This run uses the ASAP7 PDK with modified .lib files. The gates' delay, capacitance and power values were changed, so the results differ from those of the original ASAP7. The other PDK files (.lef, .gds, wire RC) are unchanged.

===== config.mk =====
export PLATFORM = asap7
export DESIGN_NAME = uart_tx_fifo
export DESIGN_NICKNAME = d
export VERILOG_FILES = /design/src/rtl/uart_pkg.sv /design/src/rtl/sync_fifo.sv /design/src/rtl/uart_tx_fifo.sv
export SDC_FILE = /design/constraint.sdc
export NUM_CORES = 1
export LEC_CHECK = 0
export BUFFER_PORTS_ARGS = -buffer_cell BUFx2_ASAP7_75t_R
export CAP_MARGIN = 10
export CORE_AREA = 1.2 1.2 10.9 10.1
export CORNER = WC
export DETAILED_ROUTE_END_ITERATION = 16
export DIE_AREA = 0 0 12.1 11.3
export PLACE_DENSITY = 0.76
export RECOVER_POWER = 25
export SLEW_MARGIN = 20
export SYNTH_ARGS = -nofsm -noshare
export SYNTH_HDL_FRONTEND = slang
export SYNTH_SLANG_ARGS = --single-unit
export WC_NLDM_LIB_FILES = /design/modified/asap7sc7p5t_AO_RVT_SS_nldm_211120.lib /design/modified/asap7sc7p5t_INVBUF_RVT_SS_nldm_220122.lib /design/modified/asap7sc7p5t_OA_RVT_SS_nldm_211120.lib /design/modified/asap7sc7p5t_SIMPLE_RVT_SS_nldm_211120.lib /design/modified/asap7sc7p5t_SEQ_RVT_SS_nldm_220123.lib

===== constraint.sdc =====
# times in ps, capacitances in fF
create_clock -name clock -period 660 [get_ports clock]
set_input_delay 132 -clock clock [delete_from_list [all_inputs] [get_ports clock]]
set_output_delay 132 -clock clock [all_outputs]
set_load 1 [all_outputs]

===== src/rtl/uart_pkg.sv =====
// Shared definitions for the FIFO-fed serial frame transmitter:
// parity modes, FSM state encoding and frame-length arithmetic.
package uart_pkg;

    localparam int unsigned PAR_NONE = 0;
    localparam int unsigned PAR_EVEN = 1;
    localparam int unsigned PAR_ODD  = 2;

    typedef enum logic [2:0] {
        S_IDLE   = 3'd0,
        S_START  = 3'd1,
        S_DATA   = 3'd2,
        S_PARITY = 3'd3,
        S_STOP   = 3'd4
    } uart_state_e;

    // Total ticks for one frame; unknown parity modes count as no parity.
    function automatic int unsigned frame_ticks(
        input int unsigned data_w,
        input int unsigned parity,
        input int unsigned stop_bits,
        input int unsigned ticks_per_bit
    );
        int unsigned par_bits;
        par_bits = ((parity == PAR_EVEN) || (parity == PAR_ODD)) ? 1 : 0;
        return (1 + data_w + par_bits + stop_bits) * ticks_per_bit;
    endfunction

endpackage


===== src/rtl/sync_fifo.sv =====
// Single-clock FIFO with occupancy count and registered write-ready.
// Write-ready reflects the next count only, so a pop never frees a slot early.
module sync_fifo #(
    parameter int unsigned WIDTH = 8,
    parameter int unsigned DEPTH = 4
) (
    input  logic                           clk,
    input  logic                           rst_n,
    input  logic                           wr_en,
    input  logic [WIDTH-1:0]               wr_data,
    input  logic                           rd_en,
    output logic [WIDTH-1:0]               rd_data_c,
    output logic                           empty_c,
    output logic [$clog2(DEPTH+1)-1:0]     count,
    output logic [$clog2(DEPTH+1)-1:0]     count_nxt_c,
    output logic                           wr_ready
);

    localparam int unsigned CNT_W = $clog2(DEPTH + 1);
    localparam int unsigned PTR_W = $clog2(DEPTH);

    logic [WIDTH-1:0] mem [DEPTH];
    logic [PTR_W-1:0] wr_ptr;
    logic [PTR_W-1:0] rd_ptr;
    logic             do_wr_c;
    logic             do_rd_c;

    assign empty_c   = (count == '0);
    assign do_wr_c   = wr_en & wr_ready;
    assign do_rd_c   = rd_en & ~empty_c;
    assign rd_data_c = mem[rd_ptr];

    always_comb begin
        count_nxt_c = count;
        case ({do_wr_c, do_rd_c})
            2'b10:   count_nxt_c = count + 1'b1;
            2'b01:   count_nxt_c = count - 1'b1;
            default: count_nxt_c = count;
        endcase
    end

    // Storage is not reset; only pointers and count define validity.
    always_ff @(posedge clk) begin
        if (do_wr_c) begin
            mem[wr_ptr] <= wr_data;
        end
    end

    always_ff @(posedge clk or negedge rst_n) begin
        if (!rst_n) begin
            wr_ptr   <= '0;
            rd_ptr   <= '0;
            count    <= '0;
            wr_ready <= 1'b0;
        end else begin
            if (do_wr_c) begin
                wr_ptr <= wr_ptr + 1'b1;
            end
            if (do_rd_c) begin
                rd_ptr <= rd_ptr + 1'b1;
            end
            count    <= count_nxt_c;
            wr_ready <= (count_nxt_c != CNT_W'(DEPTH));
        end
    end

endmodule


===== src/rtl/uart_tx_fifo.sv =====
// Serial frame transmitter fed by a word FIFO; bit timing is taken from
// rising edges of the shared ticker square wave.
module uart_tx_fifo
    import uart_pkg::*;
#(
    parameter int unsigned DATA_W        = 8,
    parameter int unsigned FIFO_DEPTH    = 4,
    parameter int unsigned PARITY        = 0,
    parameter int unsigned STOP_BITS     = 1,
    parameter int unsigned TICKS_PER_BIT = 1
) (
    input  logic                               clock,
    input  logic                               reset_n,
    input  logic                               ticker,
    input  logic [DATA_W-1:0]                  wr_data,
    input  logic                               wr_valid,
    output logic                               wr_ready,
    output logic                               signal,
    output logic                               busy,
    output logic [$clog2(FIFO_DEPTH+1)-1:0]    fifo_count
);

    localparam int unsigned CNT_W      = $clog2(FIFO_DEPTH + 1);
    localparam int unsigned IDX_W      = $clog2(DATA_W);
    localparam int unsigned TICK_W     = (TICKS_PER_BIT > 1) ? $clog2(TICKS_PER_BIT) : 1;
    localparam bit          HAS_PARITY = (PARITY == PAR_EVEN) || (PARITY == PAR_ODD);

    logic              sync_meta;
    logic              sync_q;
    logic              sync_qq;
    logic              tick_c;

    logic              push_c;
    logic              pop_c;
    logic              load_c;
    logic              period_end_c;
    logic              empty_c;
    logic [DATA_W-1:0] head_c;
    logic [CNT_W-1:0]  count_nxt_c;

    uart_state_e       state_q;
    uart_state_e       state_nxt;
    logic [DATA_W-1:0] shift_q;
    logic [DATA_W-1:0] shift_nxt;
    logic              par_q;
    logic              par_nxt;
    logic [IDX_W-1:0]  bit_idx_q;
    logic [IDX_W-1:0]  bit_idx_nxt;
    logic [TICK_W-1:0] bit_tick_cnt_q;
    logic [TICK_W-1:0] bit_tick_cnt_nxt;
    logic              stop_idx_q;
    logic              stop_idx_nxt;
    logic              signal_nxt;
    logic              busy_nxt;

    // Ticker is asynchronous: two flops of synchronisation, then edge detect.
    always_ff @(posedge clock or negedge reset_n) begin
        if (!reset_n) begin
            sync_meta <= 1'b0;
            sync_q    <= 1'b0;
            sync_qq   <= 1'b0;
        end else begin
            sync_meta <= ticker;
            sync_q    <= sync_meta;
            sync_qq   <= sync_q;
        end
    end

    assign tick_c       = sync_q & ~sync_qq;
    assign period_end_c = tick_c && (bit_tick_cnt_q == TICK_W'(TICKS_PER_BIT - 1));
    assign push_c       = wr_valid & wr_ready;

    sync_fifo #(
        .WIDTH (DATA_W),
        .DEPTH (FIFO_DEPTH)
    ) u_fifo (
        .clk         (clock),
        .rst_n       (reset_n),
        .wr_en       (push_c),
        .wr_data     (wr_data),
        .rd_en       (pop_c),
        .rd_data_c   (head_c),
        .empty_c     (empty_c),
        .count       (fifo_count),
        .count_nxt_c (count_nxt_c),
        .wr_ready    (wr_ready)
    );

    // Next-state and line-level logic for the frame sequencer.
    always_comb begin
        state_nxt        = state_q;
        shift_nxt        = shift_q;
        par_nxt          = par_q;
        bit_idx_nxt      = bit_idx_q;
        bit_tick_cnt_nxt = bit_tick_cnt_q;
        stop_idx_nxt     = stop_idx_q;
        signal_nxt       = signal;
        load_c           = 1'b0;
        pop_c            = 1'b0;

        if (tick_c && (state_q != S_IDLE)) begin
            bit_tick_cnt_nxt = period_end_c ? '0 : bit_tick_cnt_q + 1'b1;
        end

        case (state_q)
            S_IDLE: begin
                if (tick_c && !empty_c) begin
                    load_c = 1'b1;
                end
            end
            S_START: begin
                if (period_end_c) begin
                    state_nxt   = S_DATA;
                    signal_nxt  = shift_q[0];
                    shift_nxt   = shift_q >> 1;
                    bit_idx_nxt = '0;
                end
            end
            S_DATA: begin
                if (period_end_c) begin
                    if (bit_idx_q == IDX_W'(DATA_W - 1)) begin
                        if (HAS_PARITY) begin
                            state_nxt  = S_PARITY;
                            signal_nxt = par_q;
                        end else begin
                            state_nxt    = S_STOP;
                            signal_nxt   = 1'b1;
                            stop_idx_nxt = 1'b0;
                        end
                    end else begin
                        signal_nxt  = shift_q[0];
                        shift_nxt   = shift_q >> 1;
                        bit_idx_nxt = bit_idx_q + 1'b1;
                    end
                end
            end
            S_PARITY: begin
                if (period_end_c) begin
                    state_nxt    = S_STOP;
                    signal_nxt   = 1'b1;
                    stop_idx_nxt = 1'b0;
                end
            end
            S_STOP: begin
                // The tick closing the last stop bit may open the next frame.
                if (period_end_c) begin
                    if (stop_idx_q == 1'(STOP_BITS - 1)) begin
                        if (!empty_c) begin
                            load_c = 1'b1;
                        end else begin
                            state_nxt = S_IDLE;
                        end
                    end else begin
                        stop_idx_nxt = stop_idx_q + 1'b1;
                    end
                end
            end
            default: begin
                state_nxt  = S_IDLE;
                signal_nxt = 1'b1;
            end
        endcase

        if (load_c) begin
            pop_c            = 1'b1;
            state_nxt        = S_START;
            signal_nxt       = 1'b0;
            shift_nxt        = head_c;
            par_nxt          = (PARITY == PAR_ODD) ? ~^head_c : ^head_c;
            bit_tick_cnt_nxt = '0;
        end

        busy_nxt = (state_nxt != S_IDLE) || (count_nxt_c != '0);
    end

    always_ff @(posedge clock or negedge reset_n) begin
        if (!reset_n) begin
            state_q        <= S_IDLE;
            shift_q        <= '0;
            par_q          <= 1'b0;
            bit_idx_q      <= '0;
            bit_tick_cnt_q <= '0;
            stop_idx_q     <= 1'b0;
            signal         <= 1'b1;
            busy           <= 1'b0;
        end else begin
            state_q        <= state_nxt;
            shift_q        <= shift_nxt;
            par_q          <= par_nxt;
            bit_idx_q      <= bit_idx_nxt;
            bit_tick_cnt_q <= bit_tick_cnt_nxt;
            stop_idx_q     <= stop_idx_nxt;
            signal         <= signal_nxt;
            busy           <= busy_nxt;
        end
    end

endmodule


===== asap7_excerpts/config.mk =====
# Some lines of asap7/config.mk
# A value set with ?= is a default, which the design's own settings replace.
export DONT_USE_CELLS          = *x1p*_ASAP7* *xp*_ASAP7*
export DONT_USE_CELLS          += SDF* ICG*
export IO_PLACER_H             ?= M4
export IO_PLACER_V             ?= M5
export PLACE_DENSITY ?= 0.60
export MIN_ROUTING_LAYER       ?= M2
export MIN_CLK_ROUTING_LAYER   ?= M4
export MAX_ROUTING_LAYER       ?= M7

===== asap7_excerpts/tech.lef =====
# Some lines of asap7/lef/asap7_tech_1x_201209.lef
LAYER M1
  TYPE ROUTING ;
  DIRECTION VERTICAL ;
  PITCH 0.036 ;
  WIDTH 0.018 ;
END M1
LAYER M2
  TYPE ROUTING ;
  DIRECTION HORIZONTAL ;
  WIDTH 0.018 ;
  PITCH 0.045 0.036 ;
END M2
LAYER M3
  TYPE ROUTING ;
  DIRECTION VERTICAL ;
  PITCH 0.036 ;
  WIDTH 0.018 ;
END M3
LAYER M4
  TYPE ROUTING ;
  DIRECTION HORIZONTAL ;
  PITCH 0.048 ;
  WIDTH 0.024 ;
END M4
LAYER M5
  TYPE ROUTING ;
  DIRECTION VERTICAL ;
  PITCH 0.048 ;
  WIDTH 0.024 ;
END M5
LAYER M6
  TYPE ROUTING ;
  DIRECTION HORIZONTAL ;
  PITCH 0.064 ;
  WIDTH 0.032 ;
END M6
LAYER M7
  TYPE ROUTING ;
  DIRECTION VERTICAL ;
  PITCH 0.064 ;
  WIDTH 0.032 ;
  TYPE ROUTING ;
  DIRECTION VERTICAL ;
END M7
# Some lines of asap7/lef/asap7sc7p5t_28_R_1x_220121a.lef
SITE asap7sc7p5t
  CLASS CORE ;
  SIZE 0.054 BY 0.270 ;
END asap7sc7p5t

===== asap7_excerpts/setRC.tcl =====
# Some lines of asap7/setRC.tcl
# kohm/um and fF/um, for estimates until the routed wires are extracted.
set_layer_rc -layer M2 -resistance 4.62311E-02 -capacitance 1.84542E-01
set_layer_rc -layer M3 -resistance 3.63251E-02 -capacitance 1.53955E-01
set_layer_rc -layer M4 -resistance 2.03083E-02 -capacitance 1.89434E-01
set_layer_rc -layer M5 -resistance 1.93005E-02 -capacitance 1.71593E-01
set_layer_rc -layer M6 -resistance 1.18619E-02 -capacitance 1.76146E-01
set_layer_rc -layer M7 -resistance 1.25311E-02 -capacitance 1.47030E-01
set_wire_rc -signal -resistance 3.23151E-02 -capacitance 1.73323E-01
set_wire_rc -clock -resistance 5.13971E-02 -capacitance 1.44549E-01

===== asap7_excerpts/modified/cells.lib =====
/* modified .lib (not the original values) */
/* An excerpt, not the whole library; the values are the modified ones that the flow read. It holds,
   for a selection of cell families, the type with the most instances after synthesis (run 1). It
   also covers part of the worst setup path after layout (run 1). Some of that path's arcs have
   their delay table, with only the index points near the path's slews and loads. Where several
   tables fit an arc's edges, the slowest sets its delay; tables that set no delay on this path are
   left out. Further tables are examples, with their first few index points only. All files have the
   units and conditions of the first. Other cells, attributes and tables are omitted. */
/* /design/modified/asap7sc7p5t_AO_RVT_SS_nldm_211120.lib (modified) */
library (asap7sc7p5t_AO_RVT_SS_nldm_211120) {
  delay_model : table_lookup;
  capacitive_load_unit (1,ff);
  leakage_power_unit : "1pW";
  time_unit : "1ps";
  voltage_unit : "1V";
  input_threshold_pct_fall : 50;
  input_threshold_pct_rise : 50;
  nom_voltage : 0.63;
  output_threshold_pct_fall : 50;
  output_threshold_pct_rise : 50;
  slew_lower_threshold_pct_fall : 10;
  slew_lower_threshold_pct_rise : 10;
  slew_upper_threshold_pct_fall : 90;
  slew_upper_threshold_pct_rise : 90;
  lu_table_template (delay_template_7x7_x1) {
    variable_1 : input_net_transition;
    variable_2 : total_output_net_capacitance;
  }
  cell (AO21x1_ASAP7_75t_R) {
    area : 0.08748;
    leakage_power () {
      value : 2042.33;
    }
    pin (Y) {
      direction : output;
      function : "(A1 * A2) + (B)";
      max_capacitance : 46.08;
      timing () {
        related_pin : "A1";
        timing_sense : positive_unate;
        timing_type : combinational;
        cell_rise (delay_template_7x7_x1) {
          index_1 ("5, 10");
          index_2 ("0.72, 1.44");
          values ( \
            "37.0409, 44.923", \
            "38.9364, 46.8231" \
          );
        }
      }
    }
    pin (A1) {
      direction : input;
      capacitance : 0.4682;
      rise_capacitance : 0.4682;
      fall_capacitance : 0.461425;
    }
    pin (A2) {
      direction : input;
      capacitance : 0.480709;
      rise_capacitance : 0.480493;
      fall_capacitance : 0.480709;
    }
    pin (B) {
      direction : input;
      capacitance : 0.481518;
      rise_capacitance : 0.47806;
      fall_capacitance : 0.481518;
    }
  }
}
/* /design/modified/asap7sc7p5t_INVBUF_RVT_SS_nldm_220122.lib (modified) */
library (asap7sc7p5t_INVBUF_RVT_SS_nldm_211120) {
  lu_table_template (delay_template_7x7_x1) {
    variable_1 : input_net_transition;
    variable_2 : total_output_net_capacitance;
  }
  cell (BUFx2_ASAP7_75t_R) {
    area : 0.0729;
    leakage_power () {
      value : 1263.55;
    }
    pin (Y) {
      direction : output;
      function : "A";
      max_capacitance : 92.16;
    }
    pin (A) {
      direction : input;
      capacitance : 0.521695;
      rise_capacitance : 0.521695;
      fall_capacitance : 0.521566;
    }
  }
  cell (BUFx3_ASAP7_75t_R) {
    area : 0.08748;
    pin (Y) {
      direction : output;
      function : "A";
      max_capacitance : 92.16;
      timing () {
        related_pin : "A";
        timing_sense : positive_unate;
        timing_type : combinational;
        cell_fall (delay_template_7x7_x1) {
          index_1 ("40, 80");
          index_2 ("2.88, 5.76");
          values ( \
            "65.0493, 74.1867", \
            "82.6262, 92.1636" \
          );
        }
      }
    }
    pin (A) {
      direction : input;
      capacitance : 0.605338;
      rise_capacitance : 0.605286;
      fall_capacitance : 0.605338;
    }
  }
  cell (INVx1_ASAP7_75t_R) {
    area : 0.04374;
    leakage_power () {
      value : 551.583;
    }
    pin (Y) {
      direction : output;
      function : "!A";
      max_capacitance : 46.08;
      timing () {
        related_pin : "A";
        timing_sense : negative_unate;
        timing_type : combinational;
        cell_rise (delay_template_7x7_x1) {
          index_1 ("5, 10, 20");
          index_2 ("0.72, 1.44");
          values ( \
            "10.8303, 15.9394", \
            "12.759, 17.9034", \
            "16.5789, 21.8314" \
          );
        }
      }
    }
    pin (A) {
      direction : input;
      capacitance : 0.630855;
      rise_capacitance : 0.630855;
      fall_capacitance : 0.630142;
    }
  }
}
/* /design/modified/asap7sc7p5t_OA_RVT_SS_nldm_211120.lib (modified) */
library (asap7sc7p5t_OA_RVT_SS_nldm_211120) {
  lu_table_template (delay_template_7x7_x1) {
    variable_1 : input_net_transition;
    variable_2 : total_output_net_capacitance;
  }
  power_lut_template (power_template_7x7_x1) {
    variable_1 : input_transition_time;
    variable_2 : total_output_net_capacitance;
  }
  cell (OA211x2_ASAP7_75t_R) {
    area : 0.11664;
    pin (Y) {
      direction : output;
      function : "(A1 * B * C) + (A2 * B * C)";
      max_capacitance : 92.16;
      timing () {
        related_pin : "C";
        timing_sense : positive_unate;
        timing_type : combinational;
        when : "(A1 * A2 * B)";
        cell_fall (delay_template_7x7_x1) {
          index_1 ("10, 20, 40");
          index_2 ("1.44, 2.88");
          values ( \
            "62.0092, 68.8563", \
            "65.6788, 72.5372", \
            "73.7697, 80.5896" \
          );
        }
      }
    }
    pin (A1) {
      direction : input;
      capacitance : 0.466094;
      rise_capacitance : 0.463556;
      fall_capacitance : 0.466094;
    }
    pin (A2) {
      direction : input;
      capacitance : 0.495845;
      rise_capacitance : 0.495845;
      fall_capacitance : 0.495382;
    }
    pin (B) {
      direction : input;
      capacitance : 0.37589;
      rise_capacitance : 0.37589;
      fall_capacitance : 0.370733;
    }
    pin (C) {
      direction : input;
      capacitance : 0.386411;
      rise_capacitance : 0.386411;
      fall_capacitance : 0.379317;
    }
  }
  cell (OA21x2_ASAP7_75t_R) {
    area : 0.10206;
    leakage_power () {
      value : 3269.34;
    }
    pin (Y) {
      direction : output;
      function : "(A1 * B) + (A2 * B)";
      max_capacitance : 92.16;
      internal_power () {
        related_pin : "B";
        when : "(!A1 * A2)";
        rise_power (power_template_7x7_x1) {
          index_1 ("5, 10, 20");
          index_2 ("1.44, 2.88, 5.76");
          values ( \
            "0.184456, 0.192559, 0.200109", \
            "0.181876, 0.189693, 0.197373", \
            "0.177517, 0.184596, 0.192265" \
          );
        }
      }
    }
    pin (A1) {
      direction : input;
      capacitance : 0.528395;
      rise_capacitance : 0.523581;
      fall_capacitance : 0.528395;
    }
    pin (A2) {
      direction : input;
      capacitance : 0.559212;
      rise_capacitance : 0.559212;
      fall_capacitance : 0.558409;
    }
    pin (B) {
      direction : input;
      capacitance : 0.547556;
      rise_capacitance : 0.547556;
      fall_capacitance : 0.541313;
    }
  }
}
/* /design/modified/asap7sc7p5t_SIMPLE_RVT_SS_nldm_211120.lib (modified) */
library (asap7sc7p5t_SIMPLE_RVT_SS_nldm_211120) {
  lu_table_template (delay_template_7x7_x1) {
    variable_1 : input_net_transition;
    variable_2 : total_output_net_capacitance;
  }
  power_lut_template (power_template_7x7_x1) {
    variable_1 : input_transition_time;
    variable_2 : total_output_net_capacitance;
  }
  cell (AND2x2_ASAP7_75t_R) {
    area : 0.08748;
    pin (Y) {
      direction : output;
      function : "(A * B)";
      max_capacitance : 92.16;
      timing () {
        related_pin : "A";
        timing_sense : positive_unate;
        timing_type : combinational;
        cell_rise (delay_template_7x7_x1) {
          index_1 ("40, 80");
          index_2 ("2.88, 5.76, 11.52");
          values ( \
            "65.5461, 80.8499, 109.89", \
            "77.4501, 93.031, 122.118" \
          );
        }
      }
    }
    pin (A) {
      direction : input;
      capacitance : 0.443021;
      rise_capacitance : 0.443021;
      fall_capacitance : 0.432782;
    }
    pin (B) {
      direction : input;
      capacitance : 0.485484;
      rise_capacitance : 0.484989;
      fall_capacitance : 0.485484;
    }
  }
  cell (AND3x1_ASAP7_75t_R) {
    area : 0.08748;
    leakage_power () {
      value : 1809.36;
    }
    pin (Y) {
      direction : output;
      function : "(A * B * C)";
      max_capacitance : 46.08;
    }
    pin (A) {
      direction : input;
      capacitance : 0.543181;
      rise_capacitance : 0.541576;
      fall_capacitance : 0.543181;
    }
    pin (B) {
      direction : input;
      capacitance : 0.506022;
      rise_capacitance : 0.506022;
      fall_capacitance : 0.496964;
    }
    pin (C) {
      direction : input;
      capacitance : 0.50524;
      rise_capacitance : 0.50524;
      fall_capacitance : 0.494432;
    }
  }
  cell (AND4x2_ASAP7_75t_R) {
    area : 0.11664;
    pin (Y) {
      direction : output;
      function : "(A * B * C * D)";
      max_capacitance : 92.16;
      timing () {
        related_pin : "D";
        timing_sense : positive_unate;
        timing_type : combinational;
        cell_rise (delay_template_7x7_x1) {
          index_1 ("20, 40, 80");
          index_2 ("1.44, 2.88, 5.76");
          values ( \
            "84.6347, 95.9475, 114.435", \
            "89.8385, 101.175, 119.605", \
            "98.8729, 110.379, 128.825" \
          );
        }
      }
    }
    pin (A) {
      direction : input;
      capacitance : 0.546399;
      rise_capacitance : 0.545994;
      fall_capacitance : 0.546399;
    }
    pin (B) {
      direction : input;
      capacitance : 0.505044;
      rise_capacitance : 0.505044;
      fall_capacitance : 0.495603;
    }
    pin (C) {
      direction : input;
      capacitance : 0.501451;
      rise_capacitance : 0.501451;
      fall_capacitance : 0.491112;
    }
    pin (D) {
      direction : input;
      capacitance : 0.518947;
      rise_capacitance : 0.518947;
      fall_capacitance : 0.507433;
    }
  }
  cell (NAND2x1_ASAP7_75t_R) {
    area : 0.08748;
    leakage_power () {
      value : 958.706;
    }
    pin (Y) {
      direction : output;
      function : "(!A) + (!B)";
      max_capacitance : 46.08;
      timing () {
        related_pin : "B";
        timing_sense : negative_unate;
        timing_type : combinational;
        cell_fall (delay_template_7x7_x1) {
          index_1 ("20, 40, 80");
          index_2 ("2.88, 5.76");
          values ( \
            "29.1174, 44.682", \
            "37.6279, 53.544", \
            "49.7366, 69.6861" \
          );
        }
      }
      internal_power () {
        related_pin : "B";
        rise_power (power_template_7x7_x1) {
          index_1 ("5, 10, 20");
          index_2 ("0.72, 1.44");
          values ( \
            "0.178059, 0.183629", \
            "0.170746, 0.17772", \
            "0.165068, 0.168829" \
          );
        }
      }
    }
    pin (A) {
      direction : input;
      capacitance : 0.73067;
      rise_capacitance : 0.73067;
      fall_capacitance : 0.705012;
    }
    pin (B) {
      direction : input;
      capacitance : 0.730311;
      rise_capacitance : 0.730238;
      fall_capacitance : 0.730311;
    }
  }
  cell (NOR2x1_ASAP7_75t_R) {
    area : 0.08748;
    leakage_power () {
      value : 1366.06;
    }
    pin (Y) {
      direction : output;
      function : "(!A * !B)";
      max_capacitance : 46.08;
      timing () {
        related_pin : "A";
        timing_sense : negative_unate;
        timing_type : combinational;
        cell_rise (delay_template_7x7_x1) {
          index_1 ("5, 10, 20");
          index_2 ("0.72, 1.44, 2.88");
          values ( \
            "17.2914, 23.0576, 34.4639", \
            "19.3152, 25.1241, 36.5774", \
            "22.8187, 28.671, 40.194" \
          );
        }
      }
    }
    pin (A) {
      direction : input;
      capacitance : 1.04363;
      rise_capacitance : 1.01353;
      fall_capacitance : 1.04363;
    }
    pin (B) {
      direction : input;
      capacitance : 1.06078;
      rise_capacitance : 1.06078;
      fall_capacitance : 1.05886;
    }
  }
  cell (OR3x1_ASAP7_75t_R) {
    area : 0.08748;
    leakage_power () {
      value : 1514.19;
    }
    pin (Y) {
      direction : output;
      function : "(A) + (B) + (C)";
      max_capacitance : 46.08;
      timing () {
        related_pin : "A";
        timing_sense : positive_unate;
        timing_type : combinational;
        cell_fall (delay_template_7x7_x1) {
          index_1 ("20, 40, 80");
          index_2 ("0.72, 1.44");
          values ( \
            "63.9755, 72.1525", \
            "72.1802, 80.3064", \
            "86.1172, 94.9285" \
          );
        }
      }
    }
    pin (A) {
      direction : input;
      capacitance : 0.466802;
      rise_capacitance : 0.466802;
      fall_capacitance : 0.466173;
    }
    pin (B) {
      direction : input;
      capacitance : 0.434268;
      rise_capacitance : 0.428663;
      fall_capacitance : 0.434268;
    }
    pin (C) {
      direction : input;
      capacitance : 0.43471;
      rise_capacitance : 0.427116;
      fall_capacitance : 0.43471;
    }
  }
  cell (TIEHIx1_ASAP7_75t_R) {
    area : 0.04374;
    leakage_power () {
      value : 0.880246;
    }
    pin (H) {
      direction : output;
      function : "1";
    }
  }
  cell (XNOR2x2_ASAP7_75t_R) {
    area : 0.16038;
    leakage_power () {
      value : 3279.96;
    }
    pin (Y) {
      direction : output;
      function : "(A * B) + (!A * !B)";
      max_capacitance : 92.16;
      timing () {
        related_pin : "A";
        timing_sense : positive_unate;
        timing_type : combinational;
        when : "B";
        cell_rise (delay_template_7x7_x1) {
          index_1 ("5, 10, 20");
          index_2 ("1.44, 2.88, 5.76");
          values ( \
            "38.9933, 46.1896, 58.6234", \
            "40.6116, 47.8104, 60.2454", \
            "43.801, 50.9866, 63.4255" \
          );
        }
      }
    }
    pin (A) {
      direction : input;
      capacitance : 0.80295;
      rise_capacitance : 0.802226;
      fall_capacitance : 0.80295;
    }
    pin (B) {
      direction : input;
      capacitance : 0.764324;
      rise_capacitance : 0.764324;
      fall_capacitance : 0.688547;
    }
  }
}
/* /design/modified/asap7sc7p5t_SEQ_RVT_SS_nldm_220123.lib (modified) */
library (asap7sc7p5t_SEQ_RVT_SS_nldm_220123) {
  lu_table_template (delay_template_7x7) {
    variable_1 : input_net_transition;
    variable_2 : total_output_net_capacitance;
  }
  power_lut_template (passive_power_template_7x1) {
    variable_1 : input_transition_time;
  }
  cell (DFFASRHQNx1_ASAP7_75t_R) {
    area : 0.37908;
    pin (QN) {
      direction : output;
      function : "IQN";
      max_capacitance : 46.08;
      timing () {
        related_pin : "CLK";
        timing_sense : non_unate;
        timing_type : rising_edge;
        cell_rise (delay_template_7x7) {
          index_1 ("40, 80");
          index_2 ("2.88, 5.76");
          values ( \
            "109.524, 131.846", \
            "120.426, 142.748" \
          );
        }
      }
    }
    pin (CLK) {
      direction : input;
      capacitance : 0.360205;
      rise_capacitance : 0.360205;
      fall_capacitance : 0.359719;
    }
    pin (D) {
      direction : input;
      capacitance : 0.438083;
      rise_capacitance : 0.438083;
      fall_capacitance : 0.433005;
    }
    pin (RESETN) {
      direction : input;
      capacitance : 0.584341;
      rise_capacitance : 0.584341;
      fall_capacitance : 0.581885;
    }
    pin (SETN) {
      direction : input;
      capacitance : 0.85192;
      rise_capacitance : 0.85192;
      fall_capacitance : 0.851497;
    }
    ff (IQN,IQNN) {
      clear : "!SETN";
      clocked_on : "CLK";
      next_state : "!D";
      preset : "!RESETN";
    }
  }
  cell (DFFHQNx1_ASAP7_75t_R) {
    area : 0.2916;
    leakage_power () {
      value : 3651.96;
    }
    pin (QN) {
      direction : output;
      function : "IQN";
      max_capacitance : 46.08;
    }
    pin (CLK) {
      direction : input;
      capacitance : 0.37071;
      rise_capacitance : 0.370651;
      fall_capacitance : 0.37071;
      internal_power () {
        when : "(!D * !QN)";
        fall_power (passive_power_template_7x1) {
          index_1 ("5, 10");
          values ( \
            "0.586693, 0.583959" \
          );
        }
      }
    }
    pin (D) {
      direction : input;
      capacitance : 0.435523;
      rise_capacitance : 0.435523;
      fall_capacitance : 0.430485;
    }
    ff (IQN,IQNN) {
      clocked_on : "CLK";
      next_state : "!D";
    }
  }
}

Results with the modified .lib:
== Yosys cells after proc, flatten, opt, wreduce, memory -nomap -nowiden ==
Memory sizes are Yosys's and may differ from the RTL's.
Index checks and enable logic that the tools add are counted.
Word-level totals
  output and inout bits: 6
  memory bits (writable): 32
  logic and storage cells: 109
  memories: 1
  bits of input ports: 12
  flip-flop bits (word level): 29
Operators by class
  equality and inequality tests: 19
  bitwise gates (word level): 7
  $add $sub $neg: 7
  mux-type cells: 42
  reduce and logical (&&, ||, !) cells: 19
Memories
  u_fifo.mem: depth 4, width 8, read ports 1, clocked after memory_dff 0, write ports 1, line sync_fifo.sv:22  | logic [WIDTH-1:0] mem [DEPTH];
Operators by type and width (number)
  2-to-1 mux 3 bit: 11
  2-to-1 mux 8 bit: 4
  2-to-1 mux 1 bit: 20
  case mux 8 bit (2 select lines): 1
  != test 3 bit, second input constant: 5
  case mux 3 bit (5 select lines): 1
  nonzero test 3 bit: 5
  != test 2 bit, second input constant: 6
  case mux 3 bit (2 select lines): 2
  AND reduction 4 bit: 3
  adder 3 x 1 -> 3 bit, second input constant: 2
  == test 3 x 2 -> 1 bit, second input constant: 2
  == test 3 bit, second input constant: 2
  zero test 3 bit: 2
  AND reduction 5 bit: 1
  adder 2 x 1 -> 2 bit, second input constant: 2
  bitwise AND 1 bit: 4
  case mux 1 bit (4 select lines): 1
  nonzero test 2 bit: 2
  == test 3 x 1 -> 1 bit, second input constant: 1
  logical AND 1 bit: 3
  NOT 1 bit: 3
  case mux 1 bit (3 select lines): 1
  subtractor 3 x 1 -> 3 bit, second input constant: 1
  8 further kinds: 9

== Longest topological paths before layout ==
Gate-level depths: netlist (run 1).
  depth in word-level cells: 11
  mapped depth: 8
  mapped depth without buffers: 5

== By module ==
A second synthesis (run 1) with hierarchy kept.
Second synthesis, totals
  cell total of the unflattened synthesis: 330
  area total of the unflattened synthesis: 45.723 sq um
By module, submodules not included
  sync_fifo: sequential area each 12.364 sq um, times used 1, cells an instance 217, area an instance 28.985 sq um
  uart_tx_fifo: sequential area each 7.582 sq um, times used 1, cells an instance 113, area an instance 16.738 sq um

== Worst setup path before layout (run 1) ==
OpenSTA, ideal clock, no wires.
  path kind: flip-flop to flip-flop
  from: reg u_fifo.count[1]
  to: reg busy
  cell stages (with the launch flop): 7
  path buffers: 1
  data required time: 647.3 ps
  arrival: 586.7 ps
  clock period less this slack: 599.4 ps
  slack: 60.6 ps
  library setup time: 12.7 ps
  path through: DFFASRHQNx1 > NAND3x1 > AND5x2 > AND4x1 > AOI211x1 > OR5x1 > BUFx3
On the way
  longest elaborated chain between the ends: 11
  elaborated cells on any way between the ends: 24
  those cells by class: add/sub: 2; eq/ne: 2; mux: 12; bitwise: 2; reduce/logical: 6
Ends and longest elaborated chain
  start: declaration: line sync_fifo.sv:14  | output logic [$clog2(DEPTH+1)-1:0] count,
  start signal: assignment: line sync_fifo.sv:62  | count <= count_nxt_c;
  zero test 3 bit: line sync_fifo.sv:28  | assign empty_c = (count == '0);
  2-to-1 mux 1 bit or zero test 1 bit (tied branches)
  2-to-1 mux 1 bit or logical AND 1 bit (tied branches): line uart_tx_fifo.sv:147, uart_tx_fifo.sv:107
  2-to-1 mux 1 bit, on equally long branches: line uart_tx_fifo.sv:146, uart_tx_fifo.sv:107
  case mux 1 bit (2 select lines): line uart_tx_fifo.sv:105  | case (state_q)
  2-to-1 mux 1 bit: line uart_tx_fifo.sv:164  | if (load_c) begin
  bitwise AND 1 bit: line sync_fifo.sv:30  | assign do_rd_c = rd_en & ~empty_c;
  == test 2 x 1 -> 1 bit or == test 2 bit (tied branches): line sync_fifo.sv:35  | case ({do_wr_c, do_rd_c})
  case mux 3 bit (2 select lines): line sync_fifo.sv:35
  nonzero test 3 bit: line uart_tx_fifo.sv:173  | busy_nxt = (state_nxt != S_IDLE) || (count_nxt_c != '0);
  logical OR 1 bit (*): line uart_tx_fifo.sv:173
  named net busy_nxt: line uart_tx_fifo.sv:54  | logic busy_nxt;
  end signal: assignment: line uart_tx_fifo.sv:194  | busy <= busy_nxt;
  end: declaration: line uart_tx_fifo.sv:19  | output logic busy,
The timed path passes the listed nets; every way through them passes the cells marked *.
A chain may end at the register's enable or synchronous reset.

== Worst setup path in the final report (run 1) ==
  from: reg state_q[0]
  to: reg shift_q[2]
On the way
  longest elaborated chain between the ends: 4
  elaborated cells on any way between the ends: 12
  those cells by class: eq/ne: 6; mux: 3; reduce/logical: 3
Ends and longest elaborated chain
  start: declaration: line uart_tx_fifo.sv:41  | uart_state_e state_q;
  start signal: assignment: line uart_tx_fifo.sv:187  | state_q <= state_nxt;
  == test 3 bit or zero test 3 bit (tied branches): line uart_tx_fifo.sv:105
  case mux 1 bit (2 select lines): line uart_tx_fifo.sv:105
  != test 3 bit (no line) or nonzero test 3 bit (tied branches)
  AND reduction 4 bit (no line)
  end signal: assignment: line uart_tx_fifo.sv:188  | shift_q <= shift_nxt;
  end: declaration: line uart_tx_fifo.sv:43  | logic [DATA_W-1:0] shift_q;
Parallel ways exist; a longest one is shown, timed or not.

== Use of the excerpt's cells after synthesis (run 1) ==
Instances and area
  NAND2x1: number 61, area of all instances 5.336 sq um
  INVx1: number 34, area of all instances 1.487 sq um
  DFFHQNx1: number 32, area of all instances 9.331 sq um
  DFFASRHQNx1: number 28, area of all instances 10.614 sq um
  OA21x2: number 28, area of all instances 2.858 sq um
  OA211x2: number 25, area of all instances 2.916 sq um
  BUFx2: number 21, area of all instances 1.531 sq um
  AO21x1: number 15, area of all instances 1.312 sq um
  OR3x1: number 14, area of all instances 1.225 sq um
  NOR2x1: number 12, area of all instances 1.050 sq um
  AND3x1: number 10, area of all instances 0.875 sq um
  XNOR2x2: number 6, area of all instances 0.962 sq um
  AND2x2: number 5, area of all instances 0.437 sq um
  BUFx3: number 3, area of all instances 0.262 sq um
  AND4x2: number 2, area of all instances 0.233 sq um
  TIEHIx1: number 1, area of all instances 0.044 sq um
  types not in the excerpt (15): number 24, area of all instances 3.076 sq um
  all cells: number 321, area of all instances 43.550 sq um

== Slew, load and delay along the final worst setup path (run 1) ==
Extracted parasitics: loads include the wires, and delays are computed at the effective capacitance, not at the whole load.
Launch
  path kind: flip-flop to flip-flop
  clock arrival at the launching flip-flop: 163.5 ps
Arcs
  DFFASRHQNx1: arc CLK to QN, edge in and out rise to rise, wire delay to the input 0.0 ps, slew at the input 78.2 ps, fanout 5, load capacitance 3.24 fF, arc delay 122.7 ps
  AND2x2: arc A to Y, edge in and out rise to rise, wire delay to the input 0.2 ps, slew at the input 67.9 ps, fanout 6, load capacitance 3.80 fF, arc delay 78.6 ps
  AND4x2: arc D to Y, edge in and out rise to rise, wire delay to the input 0.5 ps, slew at the input 55.6 ps, fanout 3, load capacitance 2.00 fF, arc delay 97.8 ps
  NAND2x1: arc B to Y, edge in and out rise to fall, wire delay to the input 0.1 ps, slew at the input 48.5 ps, fanout 7, load capacitance 5.21 fF, arc delay 53.4 ps
  BUFx3: arc A to Y, edge in and out fall to fall, wire delay to the input 0.2 ps, slew at the input 78.1 ps, fanout 7, load capacitance 4.43 fF, arc delay 86.8 ps
  BUFx3: arc A to Y, edge in and out fall to fall, wire delay to the input 0.3 ps, slew at the input 40.5 ps, fanout 6, load capacitance 5.02 fF, arc delay 71.6 ps
  OR3x1: arc A to Y, edge in and out fall to fall, wire delay to the input 1.2 ps, slew at the input 40.9 ps, fanout 1, load capacitance 0.52 fF, arc delay 70.3 ps
  OA211x2: arc C to Y, edge in and out fall to fall, wire delay to the input 0.0 ps, slew at the input 24.7 ps, fanout 1, load capacitance 0.48 fF, arc delay 63.0 ps
End of the path
  arrival: 810.0 ps
  data required time: 821.5 ps
  slack: 11.4 ps

Results with the modified .lib:
==> run summary, run 1 <==
• **run status** finished clean
• **routed length on M2** 292 um
• **maximum number of pins on one net before global-route repair** 22
• **startpoint of the worst register-to-register path** state_q[0]$_DFF_PN0_
• **part of the Yosys area used for sequential elements** 45.80%
• **minimum period implied by the final worst setup slack** 648.6 ps
• **endpoint with the worst hold slack** u_fifo.mem[3][0]$_DFFE_PP_
• **area of the die** 136.7 um2
• **setup slack of the worst register-to-register path** 11 ps
• **class of the most critical setup path** register to register
• **setup repair after global routing missed its margin** false
• **Distinct cells, synth** 31
• **number of storage elements in the synthesis netlist** 60
• **clock root buffer** BUFx2_ASAP7_75t_R
• **worst hold path stage count** 2
• **number of clock sinks** 60
• **Setup WS pre-CTS** 5.319 ps
• **total track usage** 6.448%
• **most frequent cells in the layout** NAND2x1_ASAP7_75t_R (61), BUFx2_ASAP7_75t_R (38), INVx1_ASAP7_75t_R (35), DFFHQNx1_ASAP7_75t_R (32)
• **number of buffers added by the clock tree synthesis step** 9
• **Relative slew margins** 40.94%
• **Reg area** 19.95 um2
• **via count** 2828
• **final clock period utilization by the worst path** 98.27%
• **maximum clock skew at final layout** 18.25 ps
• **fmax** 1542 MHz
• **remaining antenna violation count** 0
• **worst endpoint required time** 821 ps
• **clock latency on the worst-skew pair** 166 ps
• **Power Density** 10210 nW/um2
• **peak ir drop on the vdd network** 0.002791 V
• **routed length on M4** 45 um
• **final weighted congestion of routability-driven global placement** 0.5132
• **static power due to leakage** 524.8 nW
• **maximum root-to-sink buffer count** 2
• **core area** 83.05 um2
• **crit path max fanout** 7
• **GRT Residual Overflow** 0
• **Rows** 32
• **clock-pin slew of the registers on the worst-case setup and hold paths** 84 ps
• **total half-perimeter wirelength after legalization and detailed placement** 484 um
• **first-pass GRT wire length** 1144 um
• **CTS tree** done
• **Final Net Count** 381
• **startpoint of the lowest-slack hold path** wr_data[0]
• **netlist area before placement** 43.55 um2
• **critical register-to-register path endpoint** shift_q[2]$_DFFE_PN0P_
• **post-layout util** 59.23%
• **Port Buffers** 17
• **layout overhead on the synthesized area** 12.96%
• **category of the worst setup path capture point** register
• **worst reg2reg path depth** 7
• **share of layout cells above drive strength 1** 32.89%
• **Final Setup Violations** 0
• **violation count after the first detailed-routing iteration** 32
• **Yosys warnings** 1
• **final standard cell area without fillers** 49.19 um2
• **most frequent standard cell in the layout excluding fill and tap cells** NAND2x1_ASAP7_75t_R
• **final count of hold timing violations** 0
• **crit path launch type** register
• **multi-input logic area** 20.08 um2
• **critical path arrival** 810 ps
• **area after detailed placement** 46.63 um2
• **detailed-route DRC error count** 0
• **final critical-path setup slack** 11.44 ps
• **routed wl M3** 340 um
• **Overall Power** 502.1 uW
• **vias in the first global route** 2628
• **number of antenna repair diodes** 0
• **post_cts resized** 0
• **ratio of routed vias to standard cells** 6.457
• **number of detailed-routing iterations run before antenna repair** 2
• **die outline height** 11.30 um
• **number of maximum-capacitance violations** 0
• **fill cell instance count of the final layout** 433
• **final slew viol count** 0
• **drt wl/cell** 1.598 um
• **worst-margin pin slew** 189.0 ps
• **path category of the worst min-delay check** input pin to register
• **Mean Syn Cell Area** 0.1357 um2
• **die span in x** 12.10 um
• **starting density of the core** 52.44%
• **post-synthesis cell count** 321
• **I/O pins** 18
• **level count of the clock H-tree** 3
• **Total Negative Setup Slacks** 0 ps
• **Final Routed Wirelength** 700 um
-- area by class of cell --
type | count | share of cell area [%]
multi-input cells | 200 | 40.81
flip-flops and latches | 60 | 40.55
repair buffers | 35 | 5.483
well taps | 64 | 3.794
clock buffers | 12 | 3.112
inverters | 35 | 3.112
tie cells | 28 | 2.490
clock inverters | 4 | 0.6520
-- worst max path at each step --
stage | from | end | slack [ps] | depth (start not counted)
after floorplan | u_fifo.count[1]$_DFF_PN0_ | busy$_DFF_PN0_ | 61 | 6
after global placement | state_q[2]$_DFF_PN0_ | busy$_DFF_PN0_ | 87 | 5
after detailed placement | state_q[2]$_DFF_PN0_ | shift_q[2]$_DFFE_PN0P_ | 5 | 7
after CTS | state_q[0]$_DFF_PN0_ | shift_q[2]$_DFFE_PN0P_ | 8 | 7
after global routing | state_q[0]$_DFF_PN0_ | shift_q[2]$_DFFE_PN0P_ | 0.3 | 7
final | state_q[0]$_DFF_PN0_ | shift_q[2]$_DFFE_PN0P_ | 11 | 7
-- cell usage after synthesis (all sizes together) --
library cell  count  area, um2
NAND2            61      5.336
INV              35      1.545
DFFHQN           32      9.331
DFFASRHQN        28      10.61
OA21             28      2.858
BUF              25      1.939
OA211            25      2.916
AO21             15      1.312
OR3              14      1.225
NOR2             12      1.050
AND3             10     0.8748
XNOR2             6     0.9623
AND2              5     0.4374
AND4              4     0.4374
AND5              4     0.6415
OR2               4     0.4374
OAI21             3     0.3499
AOI211            2     0.3499
AOI21             2     0.2333
AO32              1     0.1166
NAND3             1     0.1604
OR4               1     0.1021
OR5               1     0.1166
TIEHI             1    0.04374
XOR2              1     0.1604
-- routing by layer --
metal,up-vias,track usage [%],part of all wire [%]
M3,117,12.37,49
M6,0,0,0
M2,1563,14.59,42
M4,20,2.223,6.4
M1,1128,-,-
M7,-,0,0
M5,0,2.407,3.1
-- what timing repair did --
item	4_1_cts	5_1_grt
setup buffers	1	3
setup endpoints to repair	2	2
hold buffers	2	4
pin swaps	0	0
hold endpoints to repair	14	7
-- worst max-delay path, cell delays in order, from the launching register on --
cell and delay, ps:
DFFASRHQNx1_ASAP7_75t_R 123, AND2x2_ASAP7_75t_R 79, AND4x2_ASAP7_75t_R 98, NAND2x1_ASAP7_75t_R 53, BUFx3_ASAP7_75t_R 87, BUFx3_ASAP7_75t_R 72
OR3x1_ASAP7_75t_R 70, OA211x2_ASAP7_75t_R 63
-- metrics by stage --
step                      hold slack, ps  std cells
after floorplan                    68.57        348
after global placement             68.87        410
after detailed placement           70.39        412
after CTS                          6.435        431
after global routing             0.09194        438
final                              15.27        438
-- power breakdown --
| group | total [mW] | leakage, nW | internal [mW] | switching (mW) |
|---|---|---|---|---|
| registers | 0.223 | 201 | 0.188 | 0.0344 |
| clock network | 0.0899 | 22.2 | 0.0587 | 0.0311 |
| logic | 0.190 | 301 | 0.123 | 0.0658 |
-- cell families (layout without fill, tap and decap cells) --
group,count (synthesis),count (layout),share of synthesized area (%)
compound gates,76,76,18.68
xor+xnor,7,7,2.578
buf+inv,60,86,8.001
flops,60,60,45.80
other cells,1,28,0.1004
simple gates,117,117,24.84
-- state kept, by name, summed over array words and instances, names as in the netlist --
register / cells
bit_idx_q: 3
bit_tick_cnt_q: 1
busy: 1
shift_q: 8
signal: 1
state_q: 3
sync_meta: 1
sync_q: 1
sync_qq: 1
u_fifo.count: 3
u_fifo.mem: 32
u_fifo.rd_ptr: 2
u_fifo.wr_ptr: 2
u_fifo.wr_ready: 1
No activity file was read; power rests on OpenSTA's default activity.
==> run 2, diff against run 1 <==
==> constraint.sdc (replaced) <==
# times in ps, capacitances in fF
create_clock -name clock -period 660 [get_ports clock]
set_input_delay 66 -clock clock [delete_from_list [all_inputs] [get_ports clock]]
set_output_delay 66 -clock clock [all_outputs]
set_load 1 [all_outputs]
Results with the modified .lib:
==> run 2 against run 1 <==
Effect of this change:
- first-iteration DRC count grew to 2.9 times the previous value
- final cell count grew 4.6%
- sequential share of layout area shrank 1.2 points
- global-route usage grew 0.20 points
- combinational power is essentially flat
- worst hold slack lost 1.2 ps
- critical path depth shrank 2
- sequential power is essentially flat
- core utilization grew 1.8 points
- die area is the same
==> run summary, run 2 (synthesized netlist as in run 1, its figures left out) <==
• **Power Density** 10060 nW/um2
• **detailed-route DRC error count** 0
• **maximum number of pins on one net before global-route repair** 35
• **die span in x** 12.10 um
• **routed length on M2** 298 um
• **total half-perimeter wirelength after legalization and detailed placement** 491.8 um
• **Port Buffers** 17
• **crit path launch type** register
• **Post-CTS Setup Inserts** 0
• **maximum root-to-sink buffer count** 2
• **area of the die** 136.7 um2
• **die outline height** 11.30 um
• **GRT Max-Usage Layer** M2
• **level count of the clock H-tree** 3
• **dominant delay contributor by cell family on the critical path** simple AND/OR/NAND/NOR gates
• **critical path arrival** 752 ps
• **share of layout cells above drive strength 1** 36.55%
• **category of the worst setup path capture point** register
• **post_cts resized** 0
• **delay of the slowest cell on the worst path** 141 ps
• **Rows** 32
• **vias in the first global route** 2716
• **grt M2 use** 15.40%
• **setup repair after global routing missed its margin** false
• **ratio of routed vias to standard cells** 6.382
• **part of the power in registers** 43.1%
• **Relative slew margins** 31.01%
• **setup slack of the worst register-to-register path** 68 ps
• **routed wl M3** 353 um
• **clock group share of total power** 19.3%
• **number of detailed-routing iterations run before antenna repair** 4
• **static power due to leakage** 536.9 nW
• **worst-margin pin slew** 220.8 ps
• **register bank with the most flops** u_fifo.mem
• **first-pass GRT wire length** 1194 um
• **final count of hold timing violations** 0
• **Total Negative Setup Slacks** 0 ps
• **violation count after the first detailed-routing iteration** 93
• **clock-pin slew of the registers on the worst-case setup and hold paths** 83 ps
• **area after detailed placement** 46.61 um2
• **Overall Power** 510.0 uW
• **most frequent standard cell in the layout excluding fill and tap cells** NAND2x1_ASAP7_75t_R
• **fmax** 1688 MHz
• **number of buffers added by the clock tree synthesis step** 9
• **Final Net Count** 401
• **peak ir drop on the vdd network** 0.003118 V
• **core area** 83.05 um2
• **clock latency on the worst-skew pair** 164 ps
• **M4 layer usage reported by global route** 1.617%
• **worst endpoint required time** 819 ps
• **crit path max fanout** 8
• **drt wl/cell** 1.572 um
• **total track usage** 6.650%
• **flip-flop count of the largest register, all copies and words added** 32
• **Worst path slowest cell** DFFASRHQNx1_ASAP7_75t_R
• **class of the most critical setup path** register to register
• **Gate power share** 37.7%
• **GRT Residual Overflow** 0
• **Final Setup Violations** 0
• **Final Routed Wirelength** 720 um
• **M3 track utilization from global routing** 12.99%
• **final weighted congestion of routability-driven global placement** 0.5407
• **layout overhead on the synthesized area** 16.47%
• **final slew viol count** 0
• **sum of buffers and inverters on the critical path** 0
• **I/O pins** 18
• **final standard cell area without fillers** 50.72 um2
• **Switching Power** 131.1 uW
• **remaining antenna violation count** 0
• **maximum clock skew at final layout** 18.29 ps
• **final clock period utilization by the worst path** 89.75%
• **number of maximum-capacitance violations** 0
• **starting density of the core** 52.44%
• **via count** 2923
• **critical path cell sequence** NAND3x1, AND5x2, AND4x1, AOI211x1, OR5x1
• **minimum period implied by the final worst setup slack** 592.4 ps
• **most frequent cells in the layout** NAND2x1_ASAP7_75t_R (61), BUFx2_ASAP7_75t_R (60), INVx1_ASAP7_75t_R (34), DFFHQNx1_ASAP7_75t_R (32)
• **Largest regs** u_fifo.mem x32, shift_q x8
• **path category of the worst min-delay check** input pin to register
• **number of antenna repair diodes** 0
• **number of clock sinks** 60
• **clock root buffer** BUFx2_ASAP7_75t_R
• **total of hold buffers inserted after clock tree synthesis** 26
• **routed length on M4** 47 um
• **CTS tree** done
• **run status** finished clean
• **internal power of the cells** 378.4 uW
• **switch share** 25.71%
==> run 2: cell types whose count changed in the layout (fill, tap and decap cells not counted) <==
| cell | delta |
|---|---|
| INVx1_ASAP7_75t_R | -1 |
| BUFx3_ASAP7_75t_R | -1 |
| INVx2_ASAP7_75t_R | +1 |
| BUFx2_ASAP7_75t_R | +22 |
| BUFx12f_ASAP7_75t_R | -1 |
| BUFx24_ASAP7_75t_R | +1 |
| BUFx8_ASAP7_75t_R | -1 |
==> run 2: routing by layer <==
layer	share of wire [%]	vias to the layer above
M4	6.5	21
M6	0	0
M2	41	1620
M7	0	-
M1	-	1168
M5	2.6	0
M3	49	114
==> run 2: worst paths after layout <==
kind,to,startpoint,cells past startpoint
hold reg to reg,sync_q$_DFF_PN0_,sync_meta$_DFF_PN0_,1
max in group asynchronous,shift_q[1]$_DFFE_PN0P_,reset_n,4
min in group asynchronous,sync_meta$_DFF_PN0_,reset_n,4
setup / recovery,busy$_DFF_PN0_,u_fifo.count[1]$_DFF_PN0_,5
setup reg to reg,busy$_DFF_PN0_,u_fifo.count[1]$_DFF_PN0_,5
hold / removal,u_fifo.wr_ptr[0]$_DFFE_PN0P_,wr_valid,3
==> run 2: tightest hold or removal path, delay by kind of cell <==
kind | cells | cell delay, ps
xor gates and xnor gates | 1 | 62
buffers and inverters | 1 | 39
and+or+nand+nor | 1 | 49
==> run 2: final cells by class <==
| type | count | area (um2) |
|---|---|---|
| Clock buffer | 12 | 1.677 |
| Clock inverter | 4 | 0.3208 |
| Fill cell | 411 | 32.32 |
| Inverter | 35 | 1.545 |
| Multi-Input combinational cell | 200 | 20.08 |
| Sequential cell | 60 | 19.95 |
| Tap cell | 64 | 1.866 |
| Tie cell | 28 | 1.225 |
| Timing Repair Buffer | 55 | 4.068 |
==> run 2: power by group through the flow <==
stage	combinational [mW]	sequential, mW	clock [mW]
after global routing	0.202	0.223	0.101
after CTS	0.192	0.220	0.0985
after floorplan	0.181	0.220	0
after global placement	0.186	0.223	0
after detailed placement	0.188	0.224	0
final	0.192	0.220	0.0982
==> run 2: per-stage QoR <==
| step | std cells | setup slack (ps) | hold slack [ps] | utilization, % |
|---|---|---|---|---|
| final | 458 | 67.65 | 14.11 | 61.08 |
| after global placement | 411 | 93.95 | 69.36 | 55.92 |
| after floorplan | 348 | 60.57 | 23.16 | - |
| after global routing | 458 | 41.42 | 8.964 | 61.08 |
| after CTS | 455 | 70.38 | 0.7560 | 60.81 |
| after detailed placement | 413 | 75.54 | 69.90 | 56.13 |
==> run 3, diff against run 2 <==
Settings changed: CORE_AREA 1.2 1.2 10.9 10.1 to 1.2 1.2 11.5 9.7, DIE_AREA 0 0 12.1 11.3 to 0 0 12.7 10.9, PLACE_DENSITY 0.76 to 0.75.
Results with the modified .lib:
==> run 3 against run 2 <==
Effect of this change:
- final cell count increased by 0.22%
- wire length increased by 3.1%
- sequential power about the same
- core utilization decreased by 0.21 points
- final area decreased by 0.80%
- worst hold slack got worse by 2.5 ps
- clock power decreased by 36%
- critical path type unchanged
- highest routed layer unchanged
==> run summary, run 3 (synthesized netlist as in run 1, its figures left out) <==
• **most frequent cells in the layout** BUFx2_ASAP7_75t_R (67), NAND2x1_ASAP7_75t_R (61), INVx1_ASAP7_75t_R (34), DFFHQNx1_ASAP7_75t_R (32)
• **share of layout cells above drive strength 1** 37.34%
• **delay of the slowest cell on the worst path** 132 ps
• **first-pass GRT wire length** 1210 um
• **setup repair after global routing missed its margin** false
• **core area** 82.67 um2
• **starting density of the core** 52.68%
• **flip-flop count of the largest register, all copies and words added** 32
• **class of the most critical setup path** register to register
• **maximum clock skew at final layout** 16.80 ps
• **crit path launch type** register
• **register bank with the most flops** u_fifo.mem
• **path length in cells of the critical path** 6
• **dominant delay contributor by cell family on the critical path** simple AND/OR/NAND/NOR gates
• **Power Density** 9503 nW/um2
• **maximum root-to-sink buffer count** 2
• **Min Hold Slack** 11.57 ps
• **number of detailed-routing iterations run before antenna repair** 3
• **total track usage** 6.689%
• **final std cells w/o fill** 459
• **layout overhead on the synthesized area** 15.54%
• **placed insts** 406
• **crit path max fanout** 12
• **clock root buffer** BUFx2_ASAP7_75t_R
• **Overall Power** 478.2 uW
• **violation count after the first detailed-routing iteration** 54
• **final weighted congestion of routability-driven global placement** 0.5389
• **Final Routed Wirelength** 742 um
• **fmax** 1617 MHz
• **via count** 2972
• **Final Setup Violations** 0
• **critical path capture point** shift_q[2]$_DFFE_PN0P_
• **routed length on M4** 72 um
• **routed wl M3** 342 um
• **Relative slew margins** 31.84%
• **number of antenna repair diodes** 0
• **area of the die** 138.4 um2
• **I/O pins** 18
• **routed length on M2** 305 um
• **die outline height** 10.90 um
• **die span in x** 12.70 um
• **sum of buffers and inverters on the critical path** 1
• **GRT Residual Overflow** 0
• **minimum period implied by the final worst setup slack** 618.3 ps
• **number of maximum-capacitance violations** 0
• **run status** finished clean
• **Largest regs** u_fifo.mem x32, shift_q x8
• **category of the worst setup path capture point** register
• **Total Negative Setup Slacks** 0 ps
• **critical register-to-register path endpoint** shift_q[2]$_DFFE_PN0P_
• **drt wl/cell** 1.617 um
• **most frequent standard cell in the layout excluding fill and tap cells** BUFx2_ASAP7_75t_R
• **post-layout util** 60.86%
• **detailed-route DRC error count** 0
• **static power due to leakage** 530.7 nW
• **clock-pin slew of the registers on the worst-case setup and hold paths** 81 ps
• **remaining antenna violation count** 0
• **CTS tree** done
• **final clock period utilization by the worst path** 93.68%
• **total half-perimeter wirelength after legalization and detailed placement** 483 um
• **critical path startpoint** state_q[2]$_DFF_PN0_
• **path category of the worst min-delay check** input pin to register
• **Worst path slowest cell** DFFASRHQNx1_ASAP7_75t_R
• **vias in the first global route** 2657
• **number of buffers added by the clock tree synthesis step** 9
• **peak ir drop on the vdd network** 0.003076 V
• **critical path cell sequence** OR2x6, AND4x2, NAND2x1, BUFx3, OR3x1, OA211x2
• **number of clock sinks** 60
• **level count of the clock H-tree** 3
• **Final Net Count** 406
• **critical path arrival** 779 ps
• **Port Buffers** 17
• **final count of hold timing violations** 0
• **startpoint of the worst register-to-register path** state_q[2]$_DFF_PN0_
• **setup slack of the worst register-to-register path** 42 ps
• **final slew viol count** 0
• **ratio of routed vias to standard cells** 6.475
• **worst-margin pin slew** 218.1 ps
• **worst reg2reg path depth** 6
• **clock latency on the worst-skew pair** 166 ps
• **Rows** 30
• **maximum number of pins on one net before global-route repair** 35
• **worst endpoint required time** 820 ps
run 3: repair_timing:
item | CTS | global route
endpoints found under the setup margin | 0 | 3
resized for setup | 0 | 0
hold buffers | 29 | 1
hold endpoints to repair | 46 | 4
setup buffers | 0 | 6
run 3: through the flow:
stage	cell area, um2	setup slack [ps]
2_1_floorplan	44.73	60.57
3_3_place_gp	46.23	87.74
3_5_place_dp	46.23	69.77
4_1_cts	49.72	63.17
5_1_grt	50.32	25.30
6_report	50.32	41.69
run 3: area by class of cell:
cell class | instances | area [um2]
clock buffer | 10 | 0.9185
tap | 60 | 1.750
clock inverter | 6 | 0.4520
fill | 423 | 32.35
multi-input combinational | 200 | 20.08
tie | 28 | 1.225
inverter | 35 | 1.545
timing repair buffer | 60 | 4.403
sequential | 60 | 19.95
run 3: routing by layer:
| layer | vias up | part of all wire (%) | track usage, % |
|---|---|---|---|
| M6 | 0 | 0 | 0 |
| M2 | 1619 | 41 | 16.18 |
| M3 | 155 | 46 | 11.74 |
| M5 | 0 | 3.0 | 2.216 |
| M1 | 1178 | - | - |
| M7 | - | 0 | 0 |
| M4 | 20 | 9.7 | 2.788 |
run 3: worst min-delay path by stage:
stage / from / endpoint / slack, ps / cells past startpoint
global placement: sync_meta$_DFF_PN0_ / sync_q$_DFF_PN0_ / 69 / 1
detailed placement: sync_meta$_DFF_PN0_ / sync_q$_DFF_PN0_ / 70 / 1
floorplan: reset_n / signal$_DFFE_PN1P_ / 23 / 0
global route: wr_valid / u_fifo.wr_ptr[0]$_DFFE_PN0P_ / 1 / 3
finish: wr_valid / u_fifo.wr_ptr[0]$_DFFE_PN0P_ / 12 / 3
CTS: reset_n / sync_meta$_DFF_PN0_ / 2 / 3
run 3: power breakdown:
group	total, mW	switching [mW]	internal [mW]
Clock	0.0632	0.0306	0.0326
Sequential	0.220	0.0314	0.188
Combinational	0.195	0.0696	0.125
run 3: worst reg2reg max path: cells and delay by family (launching register included):
kind,cells,stage delay (ps)
buffers and inverters,1,104
AOI/OAI and AO/OA,1,63
DFF,1,132
and+or+nand+nor,4,316
